$ cat src/rtl/pipe_pkg.sv
// ---------------------------------------------------------------------------
// pipe_pkg
//  Shared definitions for the generic pipeline stage register.
//  - pipe_state_e : occupancy states of the 2-entry skid variant.
//  - Per-stage payload structs so the old fixed fetch/decode/execute/memory/
//    writeback registers become pipe_stage_reg instances with
//    WIDTH = $bits(<struct>).
//  - Small state-decode helpers shared by the skid buffer.
// ---------------------------------------------------------------------------
package pipe_pkg;

   typedef enum logic [1:0] {
      EMPTY = 2'd0,
      FULL  = 2'd1,
      TWO   = 2'd2
   } pipe_state_e;

   localparam int unsigned XLEN = 32;

   // fetch -> decode
   typedef struct packed {
      logic [XLEN-1:0] pc;
      logic [XLEN-1:0] instr;
   } fetch_decode_t;

   // writeback control bits, carried from decode onwards
   typedef struct packed {
      logic       reg_write;
      logic [4:0] rd;
      logic       mem_to_reg;
   } ctrl_w_t;

   // decode -> execute
   typedef struct packed {
      ctrl_w_t         ctrl_w;
      logic [XLEN-1:0] pc;
      logic [XLEN-1:0] rs1_val;
      logic [XLEN-1:0] rs2_val;
      logic [XLEN-1:0] imm;
      logic [3:0]      alu_op;
   } decode_exec_t;

   // execute -> memory
   typedef struct packed {
      ctrl_w_t         ctrl_w;
      logic [XLEN-1:0] alu_res;
      logic [XLEN-1:0] store_val;
      logic            mem_read;
      logic            mem_write;
   } exec_mem_t;

   // memory -> writeback
   typedef struct packed {
      ctrl_w_t         ctrl_w;
      logic [XLEN-1:0] result;
   } mem_wb_t;

   // A state holds a payload for downstream unless it is EMPTY.
   function automatic logic state_has_data(input pipe_state_e s);
      return (s != EMPTY);
   endfunction

   // Only the TWO state refuses new payloads.
   function automatic logic state_can_accept(input pipe_state_e s);
      return (s != TWO);
   endfunction

endpackage

$ cat src/rtl/pipe_skid_buf.sv
// ---------------------------------------------------------------------------
// pipe_skid_buf
//  Two-entry skid buffer: main register feeds data_o, skid register catches
//  the payload that arrives in the cycle downstream stalls. ready_o and
//  valid_o are registered alongside the state, so no combinational path
//  exists from ready_i to ready_o.
// Ports
//  clk_i    in   1      clock
//  rst_ni   in   1      synchronous active-low reset
//  flush_i  in   1      synchronous flush, empties the buffer
//  valid_i  in   1      upstream payload valid
//  ready_o  out  1      buffer can accept (state != TWO)
//  data_i   in   WIDTH  upstream payload
//  valid_o  out  1      main register holds a payload (state != EMPTY)
//  ready_i  in   1      downstream accepts
//  data_o   out  WIDTH  main register
// ---------------------------------------------------------------------------
module pipe_skid_buf
   import pipe_pkg::*;
#(
   parameter int unsigned      WIDTH     = 32,
   parameter logic [WIDTH-1:0] RESET_VAL = {WIDTH{1'b0}}
) (
   input  logic             clk_i,
   input  logic             rst_ni,
   input  logic             flush_i,
   input  logic             valid_i,
   output logic             ready_o,
   input  logic [WIDTH-1:0] data_i,
   output logic             valid_o,
   input  logic             ready_i,
   output logic [WIDTH-1:0] data_o
);

   pipe_state_e      state_r;
   logic             valid_r;
   logic             ready_r;
   logic [WIDTH-1:0] main_r;
   logic [WIDTH-1:0] skid_r;

   logic             in_s;
   logic             out_s;

   assign in_s  = valid_i & ready_r;
   assign out_s = valid_r & ready_i;

   // Occupancy FSM; valid_r/ready_r are registered copies of the state decode.
   always_ff @(posedge clk_i) begin
      if (!rst_ni) begin
         state_r <= EMPTY;
         valid_r <= 1'b0;
         ready_r <= 1'b1;
         main_r  <= RESET_VAL;
         skid_r  <= RESET_VAL;
      end else if (flush_i) begin
         // data registers keep their (now meaningless) contents
         state_r <= EMPTY;
         valid_r <= state_has_data(EMPTY);
         ready_r <= state_can_accept(EMPTY);
      end else begin
         case (state_r)
            EMPTY: begin
               if (in_s) begin
                  main_r  <= data_i;
                  state_r <= FULL;
                  valid_r <= state_has_data(FULL);
                  ready_r <= state_can_accept(FULL);
               end
            end
            FULL: begin
               if (in_s && out_s) begin
                  main_r <= data_i;
               end else if (in_s) begin
                  // downstream stalled: park the newcomer behind main
                  skid_r  <= data_i;
                  state_r <= TWO;
                  valid_r <= state_has_data(TWO);
                  ready_r <= state_can_accept(TWO);
               end else if (out_s) begin
                  state_r <= EMPTY;
                  valid_r <= state_has_data(EMPTY);
                  ready_r <= state_can_accept(EMPTY);
               end
            end
            TWO: begin
               if (out_s) begin
                  main_r  <= skid_r;
                  state_r <= FULL;
                  valid_r <= state_has_data(FULL);
                  ready_r <= state_can_accept(FULL);
               end
            end
            default: begin
               state_r <= EMPTY;
               valid_r <= 1'b0;
               ready_r <= 1'b1;
            end
         endcase
      end
   end

   assign ready_o = ready_r;
   assign valid_o = valid_r;
   assign data_o  = main_r;

endmodule

$ cat src/rtl/pipe_stage_reg_chk.sv
// ---------------------------------------------------------------------------
// pipe_stage_reg_chk
//  Protocol checker for the downstream side of pipe_stage_reg: while a payload
//  is stalled (valid_o & ~ready_i, no flush, not in reset) it must stay
//  valid and unchanged on the following cycle.
// Ports (all inputs)
//  clk_i, rst_ni, flush_i, valid_o, ready_i, data_o[WIDTH]
// ---------------------------------------------------------------------------
module pipe_stage_reg_chk #(
   parameter int unsigned WIDTH = 32
) (
   input logic             clk_i,
   input logic             rst_ni,
   input logic             flush_i,
   input logic             valid_o,
   input logic             ready_i,
   input logic [WIDTH-1:0] data_o
);

   a_stall_hold: assert property (
      @(posedge clk_i) disable iff (!rst_ni)
      (valid_o && !ready_i && !flush_i) |=> (valid_o && $stable(data_o))
   ) else $error("pipe_stage_reg: stalled payload dropped or changed");

endmodule

$ cat src/rtl/pipe_stage_reg.sv
// ---------------------------------------------------------------------------
// pipe_stage_reg
//  Generic pipeline stage register with ready/valid handshake, synchronous
//  flush, optional 2-entry skid buffer and a saturating stall counter.
// Parameters
//  WIDTH      payload width
//  SKID       0: single register, ready_o = ready_i | ~valid_o
//             1: 2-entry skid buffer, ready_o from registered state only
//  RESET_VAL  reset value of all data registers
//  CNT_W      stall counter width
// Ports
//  clk_i        in   1      clock
//  rst_ni       in   1      synchronous active-low reset
//  flush_i      in   1      synchronous flush
//  valid_i      in   1      upstream valid
//  ready_o      out  1      stage accepts this cycle
//  data_i       in   WIDTH  upstream payload
//  valid_o      out  1      downstream valid
//  ready_i      in   1      downstream accepts this cycle
//  data_o       out  WIDTH  main register
//  stall_cnt_o  out  CNT_W  cycles with valid_o & ~ready_i, saturating
// ---------------------------------------------------------------------------
module pipe_stage_reg
   import pipe_pkg::*;
#(
   parameter int unsigned      WIDTH     = 32,
   parameter int unsigned      SKID      = 0,
   parameter logic [WIDTH-1:0] RESET_VAL = {WIDTH{1'b0}},
   parameter int unsigned      CNT_W     = 16
) (
   input  logic             clk_i,
   input  logic             rst_ni,
   input  logic             flush_i,
   input  logic             valid_i,
   output logic             ready_o,
   input  logic [WIDTH-1:0] data_i,
   output logic             valid_o,
   input  logic             ready_i,
   output logic [WIDTH-1:0] data_o,
   output logic [CNT_W-1:0] stall_cnt_o
);

   localparam logic [CNT_W-1:0] CNT_MAX = {CNT_W{1'b1}};

   logic             valid_s;
   logic             ready_s;
   logic [WIDTH-1:0] data_s;
   logic [CNT_W-1:0] stall_cnt_r;

   if (SKID != 0) begin : g_skid

      pipe_skid_buf #(
         .WIDTH     (WIDTH),
         .RESET_VAL (RESET_VAL)
      ) u_skid (
         .clk_i   (clk_i),
         .rst_ni  (rst_ni),
         .flush_i (flush_i),
         .valid_i (valid_i),
         .ready_o (ready_s),
         .data_i  (data_i),
         .valid_o (valid_s),
         .ready_i (ready_i),
         .data_o  (data_s)
      );

   end else begin : g_reg

      logic             valid_r;
      logic [WIDTH-1:0] main_r;
      logic             in_s;
      logic             out_s;

      // An empty register or a draining one can take a new payload.
      assign ready_s = ready_i | ~valid_r;
      assign in_s    = valid_i & ready_s;
      assign out_s   = valid_r & ready_i;

      // Single payload register; flush only clears valid.
      always_ff @(posedge clk_i) begin
         if (!rst_ni) begin
            valid_r <= 1'b0;
            main_r  <= RESET_VAL;
         end else if (flush_i) begin
            valid_r <= 1'b0;
         end else if (in_s) begin
            valid_r <= 1'b1;
            main_r  <= data_i;
         end else if (out_s) begin
            valid_r <= 1'b0;
         end else begin
            valid_r <= valid_r;
         end
      end

      assign valid_s = valid_r;
      assign data_s  = main_r;

   end

   // Stall cycles for performance analysis; only reset clears it.
   always_ff @(posedge clk_i) begin
      if (!rst_ni) begin
         stall_cnt_r <= {CNT_W{1'b0}};
      end else if (valid_s && !ready_i && !flush_i && (stall_cnt_r != CNT_MAX)) begin
         stall_cnt_r <= stall_cnt_r + CNT_W'(1'b1);
      end else begin
         stall_cnt_r <= stall_cnt_r;
      end
   end

   assign ready_o     = ready_s;
   assign valid_o     = valid_s;
   assign data_o      = data_s;
   assign stall_cnt_o = stall_cnt_r;

   pipe_stage_reg_chk #(
      .WIDTH (WIDTH)
   ) u_chk (
      .clk_i   (clk_i),
      .rst_ni  (rst_ni),
      .flush_i (flush_i),
      .valid_o (valid_s),
      .ready_i (ready_i),
      .data_o  (data_s)
   );

endmodule
$ cat config.mk
export PLATFORM = ihp-sg13g2
export DESIGN_NAME = pipe_stage_reg
export DESIGN_NICKNAME = d
export VERILOG_FILES = /design/src/rtl/pipe_pkg.sv /design/src/rtl/pipe_skid_buf.sv /design/src/rtl/pipe_stage_reg_chk.sv /design/src/rtl/pipe_stage_reg.sv
export SDC_FILE = /design/constraint.sdc
export NUM_CORES = 1
export LEC_CHECK = 0
export ABC_AREA = 0
export BUFFER_PORTS_ARGS = -buffer_cell sg13g2_buf_1
export CAP_MARGIN = 20
export CORE_MARGIN = 35
export CORE_UTILIZATION = 45
export DETAILED_ROUTE_END_ITERATION = 10
export GPL_TIMING_DRIVEN = 1
export PLACE_DENSITY = 0.83
export SKIP_LAST_GASP = 1
export SLEW_MARGIN = 30
export SYNTH_ARGS = -nofsm -noshare
export SYNTH_HDL_FRONTEND = slang
export SYNTH_SLANG_ARGS = --single-unit
$ cat constraint.sdc
create_clock -name clk_i -period 2.8 [get_ports clk_i]
set_input_delay 0.56 -clock clk_i [delete_from_list [all_inputs] [get_ports clk_i]]
set_output_delay 0.56 -clock clk_i [all_outputs]
set_load 0.01 [all_outputs]
==> results of run 1 <==
metal layers:
metal   up-vias  global-route usage  wire length (um)
Metal5        -                   0                 0
Metal3       27              0.0826              4670
Metal1     1121                   -                 -
Metal2      911               0.115              5210
Metal4        0                   0               115
layout make-up:
class	instances	area, um2
clock buffer	9	131
clock inverter	7	38.1
fill	497	3380
inverter	10	56.2
multi-input combinational	171	1600
sequential	49	2400
tie	49	356
timing repair buffer	103	748
logic make-up (layout without fill, tap and decap cells):
group | count (synthesis) | count (layout) | share of synthesized area
and+or+nand+nor | 113 | 113 | 0.250
other | 1 | 49 | 0.00174
buffers and inverters | 23 | 129 | 0.0383
AOI/OAI and AO/OA | 55 | 55 | 0.121
DFF | 49 | 49 | 0.576
muxes | 3 | 3 | 0.0131
worst paths after layout:
path,cells after the start,slack [ps],start,endpoint
worst max-delay path,8,1240,flush_i,data_o[3]
worst min-delay path,2,310,data_o[21],data_o[21]
worst max register to register,8,1410,valid_o,data_o[3]
worst min register to register,2,310,data_o[21],data_o[21]
critical path, cell delays in order:
cell and delay (ps):
buf_1 130, inv_1 80, and3_1 210, buf_1 180, buf_1 160, buf_1 170, nand2b_1 100, a21oi_1 70
layout by cell type, fill, tap and decap left out, drive strengths merged:
| master | n |
|---|---|
| nand2 | 34 |
| nor4 | 5 |
| nand4 | 5 |
| a21oi | 43 |
| dfrbpq | 49 |
| o21ai | 11 |
| nand3b | 3 |
| nor2 | 8 |
| nor2b | 2 |
| nand2b | 32 |
| and2 | 3 |
| buf | 112 |
| and4 | 3 |
| and3 | 3 |
| or4 | 1 |
| inv | 17 |
| nand3 | 2 |
| or3 | 3 |
| tiehi | 49 |
| nor3 | 9 |
| a221oi | 1 |
| mux2 | 3 |
state kept, by name, summed over array words and instances (netlist names):
register,cells
stall_cnt_o,16
data_o,32
valid_o,1
power groups by stage:
stage | registers, mW | logic [mW] | clock network, mW
after global placement | 0.988 | 0.0811 | 0
after CTS | 0.975 | 0.0831 | 0.293
final | 0.975 | 0.0817 | 0.279
after detailed placement | 0.989 | 0.0828 | 0
after global routing | 0.975 | 0.0937 | 0.320
after floorplan | 0.992 | 0.0418 | 0
through the flow:
stage	power, mW	hold slack (ps)	instances	area [um2]	worst slack, ps
final	1.34	307	398	5330	1240
after global routing	1.39	321	398	5330	1120
after CTS	1.35	308	398	5330	1220
after detailed placement	1.07	294	382	5160	976
after global placement	1.07	290	382	5160	1080
after floorplan	1.03	300	292	4520	1410
==> metrics.md, run 1 <==
| Metric | Value |
|---|---|
| Status | finished clean |
| Post_cts resized | 0 |
| Per-cell routed wire length | 25.1 um |
| Max-slew violations | 0 |
| Drt initial violations | 111 |
| ANT nets after route | 0 |
| Power Dens Cells | 251 mW/mm2 |
| Detailed-route via count | 2059 |
| Core area | 0.00871 mm2 |
| WS Path Type | in -> reg |
| Synth cell count leaders | dfrbpq_1, a21oi_1, nand2_1, nand2b_1 |
| Max-fanout violation count | 0 |
| Ant diodes | 0 |
| Switch Pwr | 0.207 mW |
| Clock skew | 3.10 ps |
| Cells after Synth | 244 |
| Unique masters post-synth | 28 |
| Max Clk Rate | 639 MHz |
| CP Launch Type | input port |
| Area leader, netlist | dfrbpq_1 |
| Nets | 430 |
| Die area | 0.0276 mm2 |
| Hold Path Class | reg -> reg |
| N_taps | 0 |
| Power share of the sequential group | 0.730 |
| Top_reg_cell synth | dfrbpq_1 |
| Syn. warnings | 1 |
| Leakage | 222 nW |
| Root buffer cell | buf_4 |
| Vias per cell | 5.17 |
| Tcrit/Tclk final | 0.559 |
| Global-route wire length before repair | 15.1 mm |
| Post-DP HPWL | 8.49 mm |
| Avg Cell Area, Syn | 17.1 um2 |
| Initial Utilization | 0.479 |
| Transition time at the pin with the least slew margin | 350 ps |
| Postcts setup bufs | 0 |
| Maxcap violations | 0 |
| GRT Overall Usage | 0.0487 |
| Comb pwr share | 0.061 |
| Clk Latency, worst-skew pair | 230 ps |
| DR pass1 iterations | 4 |
| Final core occ | 0.612 |
| Gr ovfl total | 0 |
| Final Critical Period | 1560 ps |
| Pint | 1.13 mW |
| Seq/Total Area, Yosys | 0.576 |
| CTS tree | done |
| Chip width | 166 um |
| Clock transition at path regs | 50 ps |
| Netlist Area Pre-Place | 0.00417 mm2 |
| Clock tree sinks | 49 |
| #FFs+latches synth | 49 |
| Rows | 24 |
| Sw frac | 0.155 |
| Vias in the first global route | 2142 |
| Worst vdd ir | 3330 uV |
| Setup_tns | 0 ps |
| Relative slew slack | 0.861 |
| Io pins | 87 |
| Critical path fanouts, max | 8 |
| Final wirelength | 10.0 mm |
| # setup viols final | 0 |
| IO buf count | 86 |
| Synth top area share | 0.576 |
| Clock buffer depth | 2 |
| DRC Markers | 0 |
| Die height | 166 um |
| Crit. End Element | register |
| Layout overhead on the synthesized area | 27.9% |
| Pin count of the biggest net entering global routing | 9 |
| Initial antenna violation count | 0 |
| Htree depth | 3 |
| Layout cell share with drive strength beyond 1 | 0.0327 |
| Synth area leaders | dfrbpq_1, a21oi_1, nand2b_1, nand2_1, o21ai_1 |
| Hold_buf cts | 0 |
| Most frequent cell after synthesis | dfrbpq_1 |
| Arrival time worst endpoint | 1670 ps |
| Clock buffer count from CTS | 9 |
| Clock Power Share | 0.209 |
| Final hold violation count | 0 |
| RSZ-0062 raised after global routing | false |
| CP Data Required Time | 2910 ps |
| Routability cong. | 0.557 |
(Power assumes the default switching activity.)
==> inputs of run 2 (changes only) <==
Settings changed: ABC_AREA 0 to 1.
Clock period 2.8 ns to 1.45 ns, I/O delays scaled along.
==> run 2 against run 1 <==
  * The flow now finishes with violations (setup timing)
  * Critical path depth rose by 5
  * Non-clock buffer count rose by 37
  * First-iteration DRC count rose by 17%
  * Global-route usage rose by 0.16 points
  * Synthesized area rose by 2.2%
  * Sequential power rose by 97%
  * Sequential share of layout area fell by 3.5 points
  * Clock-buffer cell count did not move
  * Cell area rose by 8.7%
  * Wire length rose by 5.3%
  * Critical path type is now reg -> reg
  * Critical endpoint is now stall_cnt_o[11]
  * Largest cell class unchanged
  * Largest power group unchanged
==> metrics.md, run 2 <==
| Metric | Value |
|---|---|
| Worst vdd ir | 10700 uV (+220%) |
| Htree depth | 3 (unchanged) |
| Vias per cell | 4.72 (-8.7%) |
| Initial Utilization | 0.465 (-0.0138) |
| Global-route wire length before repair | 15.6 mm (+3.5%) |
| Final core occ | 0.632 (+0.0202) |
| Final wirelength | 10.5 mm (+5.3%) |
| Hold_buf cts | 0 (unchanged) |
| Critical-path top delay cell | dfrbpq_2 |
| Cell mode on critical path | buf_1 |
| Layout cell share with drive strength beyond 1 | 0.108 (+0.0753) |
| Crit path cell chain | nand2_2, nor3_2, nand4_1, nor3_2, buf_1, buf_1, buf_1, buf_1, buf_1, nand3_1, xnor2_1, nand3_1, a21oi_2 |
| #FFs+latches synth | 49 (unchanged) |
| Root buffer cell | buf_4 |
| Worst R2R End | stall_cnt_o[11] |
| Critical path fanouts, max | 4 (-4) |
| Pin count of the biggest net entering global routing | 9 (unchanged) |
| R2R cell count | 13 (+5) |
| Cells after Synth | 265 (+8.6%) |
| Metal2 WL | 6.00 mm (+15%) |
| Clock tree sinks | 49 (unchanged) |
| CP Data Required Time | 1550 ps (-1360 ps) |
| GRT Overall Usage | 0.0503 (+0.00164) |
| Avg Cell Area, Syn | 16.1 um2 (-5.9%) |
| Worst Slack Setup Final | -125 ps (-1360 ps) |
| Leakage | 234 nW (+5.3%) |
| DR pass1 iterations | 5 (+1) |
| Worst path bufs/invs | 5 (unchanged) |
| Reg2Reg Setup Slack | -130 ps (-1540 ps) |
| Metal3 WL | 4.41 mm (-5.4%) |
| RSZ-0062 raised after global routing | true |
| Detailed-route via count | 2144 (+4.1%) |
| Number of flip-flops in the largest register | 32 (unchanged) |
| Crit-path max cell delay | 200 ps (about the same) |
| Final hold violation count | 0 (unchanged) |
| Hold Path Class | in -> reg |
| Per-cell routed wire length | 23.2 um (-7.7%) |
| Die height | 167 um (+0.63%) |
| Maxcap violations | 0 (unchanged) |
| Crit. path cell count | 13 (+5) |
| Clock buffer count from CTS | 9 (unchanged) |
| DRC Markers | 0 (unchanged) |
| Post-route cell area | 0.00579 mm2 (+8.7%) |
| # setup viols final | 14 (+14) |
| Layout overhead on the synthesized area | 36.0% |
| Layout Cells excl Fill | 454 (+14%) |
| Placed inst area | 0.00550 mm2 (+6.6%) |
| Status | finished, violations left |
| Inst Count DP | 431 (+13%) |
| Setup_tns | -1340 ps (-1340 ps) |
| Power Dens Cells | 462 mW/mm2 (+84%) |
| Max-fanout violation count | 0 (unchanged) |
| Clk Latency, worst-skew pair | 230 ps (about the same) |
| Crit. End Element | register |
| Rows | 25 (+4.2%) |
| Seq/Total Area, Yosys | 0.563 (-0.0123) |
| Tcrit/Tclk final | 1.09 |
| Clock transition at path regs | 50 ps (about the same) |
| Synth area leaders | dfrbpq_1, a21oi_1, o21ai_1, inv_1, xnor2_1 |
| Gr ovfl total | 0 (unchanged) |
| Dpl ws | -85.3 ps (-1060 ps) |
| Die area | 0.0280 mm2 (+1.3%) |
| ANT nets after route | 0 (unchanged) |
| CP Launch Type | register |
| Clock buffer depth | 2 (unchanged) |
| Most frequent cell after synthesis | dfrbpq_1 |
| Syn. warnings | 1 (unchanged) |
| Area leader, netlist | dfrbpq_1 |
| Final Critical Period | 1580 ps |
| Initial antenna violation count | 0 (unchanged) |
| Most common library cell in the layout ignoring fill and taps | buf_1 |
| Max-slew violations | 0 (unchanged) |
| IO buf count | 86 (unchanged) |
| Failing checks | setup timing |
| CTS tree | done |
| Io pins | 87 (unchanged) |
| Synth cell count leaders | dfrbpq_1, inv_1, a21oi_1, o21ai_1, nand2_1 |
| Critical Path Sink | stall_cnt_o[11] |
| Unique masters post-synth | 22 (-21%) |
| Max Clk Rate | 635 MHz |
| Ant diodes | 0 (unchanged) |
| Relative slew slack | 0.924 (+0.0633) |
| Chip width | 167 um (+0.63%) |
| Clock skew | 6.07 ps (+2.97 ps) |
| Routability cong. | 0.555 (-0.27%) |
| Synth top area share | 0.563 (-0.0123) |
| Transition time at the pin with the least slew margin | 191 ps (-159 ps) |
| Drt initial violations | 130 (+17%) |
| Netlist Area Pre-Place | 0.00426 mm2 (+2.2%) |
| Top Family by Delay on Critical Path | simple AND/OR/NAND/NOR gates |
| Post-DP HPWL | 8.83 mm (+4.1%) |
| Core area | 0.00916 mm2 (+5.2%) |
| Vias in the first global route | 2240 (+4.6%) |
| Most frequent cells in the layout | buf_1, tiehi, inv_1 |
| DR WL Metal4 | 106 um (-7.8%) |
| Nets | 486 (+13%) |
| Top_reg_cell synth | dfrbpq_1 |
| Reg2reg start | stall_cnt_o[0] |
| Arrival time worst endpoint | 1670 ps (about the same) |
| WS Path Type | reg -> reg |
| CP Launch Point | stall_cnt_o[0] |
| N_taps | 0 (unchanged) |
[run 2: cell types whose count changed after synthesis, moves of 4 or more]
cell | before | now
inv_1 | 9 | 42
a21oi_1 | 43 | 38
nand2b_1 | 32 | 2
nor4_1 | 4 | 0
o21ai_1 | 11 | 35
nand3_1 | 2 | 16
nand2_1 | 34 | 20
xnor2_1 | 0 | 11
nor2_1 | 8 | 14
nor3_1 | 8 | 1
nor2_2 | 0 | 10
[run 2: how the worst min path moves through the flow]
stage	cells after the start	endpoint	startpoint	slack, ps
2_1_floorplan	2	data_o[10]	data_o[10]	290
3_3_place_gp	2	data_o[27]	data_o[27]	270
3_5_place_dp	2	data_o[11]	data_o[11]	280
4_1_cts	2	valid_o	flush_i	220
5_1_grt	2	valid_o	flush_i	220
6_report	2	valid_o	flush_i	230
[run 2: timing repair]
item / in CTS / in global routing
gates resized for setup: 3 / 13
endpoints found under the setup margin: 14 / 16
setup buffers: 3 / 4
pin swaps: 1 / 1
[run 2: metrics by stage]
stage / power, mW / hold slack (ps)
2_1_floorplan: 2.05 / 290
3_3_place_gp: 2.15 / 272
3_5_place_dp: 2.16 / 278
4_1_cts: 2.70 / 224
5_1_grt: 2.78 / 224
6_report: 2.67 / 234
[run 2: power breakdown]
group          switching (mW)  total (mW)  internal, mW
clock network           0.298       0.541         0.243
logic                   0.133       0.212        0.0786
registers              0.0199        1.92          1.90
total                   0.451        2.67          2.22
[run 2: logic make-up after synthesis]
kind of cell | after synthesis | share of synthesized area
AOI/OAI and AO/OA | 74 | 0.158
and+or+nand+nor | 71 | 0.149
buffers and inverters | 59 | 0.0907
DFF | 49 | 0.563
xor gates and xnor gates | 11 | 0.0375
other | 1 | 0.00170
[run 2: metal layers]
layer,vias up,global-route usage,part of all wire
Metal5,-,0,0
Metal4,0,0,0.010
Metal3,26,0.0748,0.42
Metal2,904,0.132,0.57
Metal1,1214,-,-
[run 2: final cells by class]
type | instances | area (um2)
Tie cell | 49 | 356
Clock buffer | 9 | 131
Fill cell | 500 | 3370
Timing Repair Buffer | 140 | 1090
Inverter | 44 | 259
Clock inverter | 7 | 38.1
Multi-Input combinational cell | 156 | 1510
Sequential cell | 49 | 2410
==> inputs of run 3 (changes only) <==
Settings changed: BUFFER_PORTS_ARGS -buffer_cell sg13g2_buf_1 to -buffer_cell sg13g2_buf_2.
==> run 3 against run 2 <==
  * The run still ends with setup timing unresolved
  * Critical endpoint is now stall_cnt_o[2]
  * Global-route usage up 0.069 points
  * Fmax down 4.7%
  * Critical path type unchanged
  * Die area unchanged
  * Sequential cell count unchanged
  * Wire length up 1.3%
  * Core utilization up 1.8 points
  * Sequential power about the same
  * Final cell count up 0.22%
==> metrics.md, run 3 (synthesized netlist as in run 2, its figures left out) <==
| Metric | Value |
|---|---|
| Max-slew violations | 0 (unchanged) |
| Dpl ws | -121 ps (-36.0 ps) |
| Maxcap violations | 0 (unchanged) |
| Critical path fanouts, max | 8 (+4) |
| CP Data Required Time | 1550 ps (about the same) |
| Final hold violation count | 0 (unchanged) |
| Routability cong. | 0.550 (-0.95%) |
| Crit-path max cell delay | 200 ps (about the same) |
| Metal3 GRT Util | 0.0774 (+0.00258) |
| Power after layout | 2.70 mW (+1.0%) |
| Critical-path top delay cell | dfrbpq_2 |
| Power share of the sequential group | 0.711 (-0.007) |
| Layout overhead on the synthesized area | 39.9% |
| Sw frac | 0.170 (+0.00103) |
| ANT nets after route | 0 (unchanged) |
| RSZ-0062 raised after global routing | true |
| Final Critical Period | 1650 ps (+77.7 ps) |
| Max Clk Rate | 605 MHz (-4.7%) |
| Crit. End Element | register |
| R2R cell count | 14 (+1) |
| Inst Count DP | 426 (-1.2%) |
| Arrival time worst endpoint | 1750 ps (+80 ps) |
| Busiest grt layer | Metal2 |
| Final wirelength | 10.7 mm (+1.3%) |
| WS Path Type | reg -> reg |
| # setup viols final | 14 (unchanged) |
| Die area | 0.0280 mm2 (unchanged) |
| Transition time at the pin with the least slew margin | 185 ps (-6.14 ps) |
| Post-DP HPWL | 8.62 mm (-2.3%) |
| Worst path bufs/invs | 4 (-1) |
| Number of flip-flops in the largest register | 32 (unchanged) |
| Global-route wire length before repair | 15.9 mm (+1.5%) |
| Clock skew | 8.83 ps (+2.76 ps) |
| Hold_buf cts | 0 (unchanged) |
| Htree depth | 3 (unchanged) |
| Status | finished, violations left |
| IO buf count | 86 (unchanged) |
| Pin count of the biggest net entering global routing | 9 (unchanged) |
| Core area | 0.00916 mm2 (unchanged) |
| N_taps | 0 (unchanged) |
| Clock Power Share | 0.204 (+0.002) |
| Final core occ | 0.651 (+0.0184) |
| Max-fanout violation count | 0 (unchanged) |
| Crit path cell chain | nand2_2, nor3_2, nand4_1, buf_2, nor3_2, nand4_1, nor3_2, nand3_1, buf_4, buf_8, buf_8, nand3_1, nand2_1, nor2_1 |
| Placed inst area | 0.00558 mm2 (+1.5%) |
| GRT Metal2 Usage | 0.132 (-0.000156) |
| Nets | 487 (+0.21%) |
| Setup_tns | -2400 ps (-1060 ps) |
| Root buffer cell | buf_4 |
| Initial antenna violation count | 0 (unchanged) |
| Rows | 25 (unchanged) |
| Worst vdd ir | 5880 uV (-45%) |
| Vias in the first global route | 2260 (+0.89%) |
| Clock tree sinks | 49 (unchanged) |
| Metal3 WL | 4.54 mm (+2.8%) |
| Most frequent cells in the layout | buf_2, inv_1, tiehi |
| Relative slew slack | 0.926 (+0.00245) |
| Detailed-route via count | 2193 (+2.3%) |
| GRT Overall Usage | 0.0510 (+0.000690) |
| DRC Markers | 0 (unchanged) |
| Die height | 167 um (unchanged) |
| Pint | 2.24 mW (+0.88%) |
| Hold slack | 205 ps (-28.8 ps) |
| Failing checks | setup timing |
| Register area | 0.00241 mm2 (about the same) |
| Layout Cells excl Fill | 455 (+0.22%) |
| Worst Slack Setup Final | -203 ps (-77.7 ps) |
| Ant diodes | 0 (unchanged) |
| Top Family by Delay on Critical Path | simple AND/OR/NAND/NOR gates |
| Leakage | 227 nW (-3.0%) |
| Comb pwr share | 0.086 (+0.007) |
| Initial Utilization | 0.465 (unchanged) |
| DR WL Metal4 | 189 um (+78%) |
| Clk Latency, worst-skew pair | 230 ps (about the same) |
| Metal4 usage | 0 (unchanged) |
| Hold EP | valid_o |
| Hold Path Class | in -> reg |
| Most common library cell in the layout ignoring fill and taps | buf_2 |
| Clock transition at path regs | 50 ps (about the same) |
| Worst R2R End | stall_cnt_o[2] |
| Clock buffer count from CTS | 9 (unchanged) |
| DR pass1 iterations | 4 (-1) |
| Worst hold start | flush_i |
| Layout cell share with drive strength beyond 1 | 0.295 (+0.187) |
| Power Dens Cells | 453 mW/mm2 (-1.9%) |
| Area of the multi-input gates | 0.00150 mm2 (-0.60%) |
| Post-route cell area | 0.00596 mm2 (+2.9%) |
| CTS tree | done |
| Worst Hold Depth | 2 (unchanged) |
| Drt initial violations | 141 (+8.5%) |
| CP Launch Type | register |
| Cell mode on critical path | nor3_2 |
| Tcrit/Tclk final | 1.14 (+0.0536) |
| Reg2Reg Setup Slack | -200 ps (-80 ps) |
| Io pins | 87 (unchanged) |
| Per-cell routed wire length | 23.4 um (+1.0%) |
| CP Launch Point | stall_cnt_o[0] |
| Vias per cell | 4.82 (+2.1%) |
| Clock buffer depth | 2 (unchanged) |
| Reg2reg start | stall_cnt_o[0] |
| Filler cells | 513 (+2.6%) |
| Metal2 WL | 5.93 mm (-1.2%) |
| Gr ovfl total | 0 (unchanged) |
| Switch Pwr | 0.458 mW (+1.6%) |
| Chip width | 167 um (unchanged) |
run 3: timing repair:
action                                  in CTS  in global routing
gates resized for setup                      8                  9
setup buffers                               15                 10
pin swaps                                    8                 10
endpoints found under the setup margin      14                 16
run 3: power by group through the flow:
stage,logic [mW],clock network [mW],registers [mW]
after CTS,0.233,0.572,1.92
after global routing,0.263,0.620,1.92
after floorplan,0.0912,0,1.96
after detailed placement,0.229,0,1.95
after global placement,0.224,0,1.94
final,0.232,0.550,1.92
run 3: worst max path at each step:
stage,to,slack [ps],depth (start not counted)
finish,stall_cnt_o[2],-200,14
global route,stall_cnt_o[10],-310,13
CTS,stall_cnt_o[2],-130,13
detailed placement,stall_cnt_o[10],-120,12
global placement,stall_cnt_o[1],4,13
floorplan,stall_cnt_o[0],-180,12
run 3: layer usage:
layer   part of all wire  up-vias
Metal1                 -     1215
Metal2              0.56      947
Metal3              0.43       31
Metal4             0.018        0
Metal5                 0        -
run 3: worst register-to-register path: cells and delay by family (launching register included):
family                 cells  stage delay (ps)
buffers and inverters      4              370
and+or+nand+nor           10              950
DFF                        1              200
run 3: final cells by class:
class                   instances  area share
clock buffers                   9      0.0219
clock inverters                 7     0.00639
inverters                      44      0.0426
multi-input cells             156       0.252
flip-flops and latches         49       0.404
tie cells                      49      0.0596
repair buffers                141       0.214
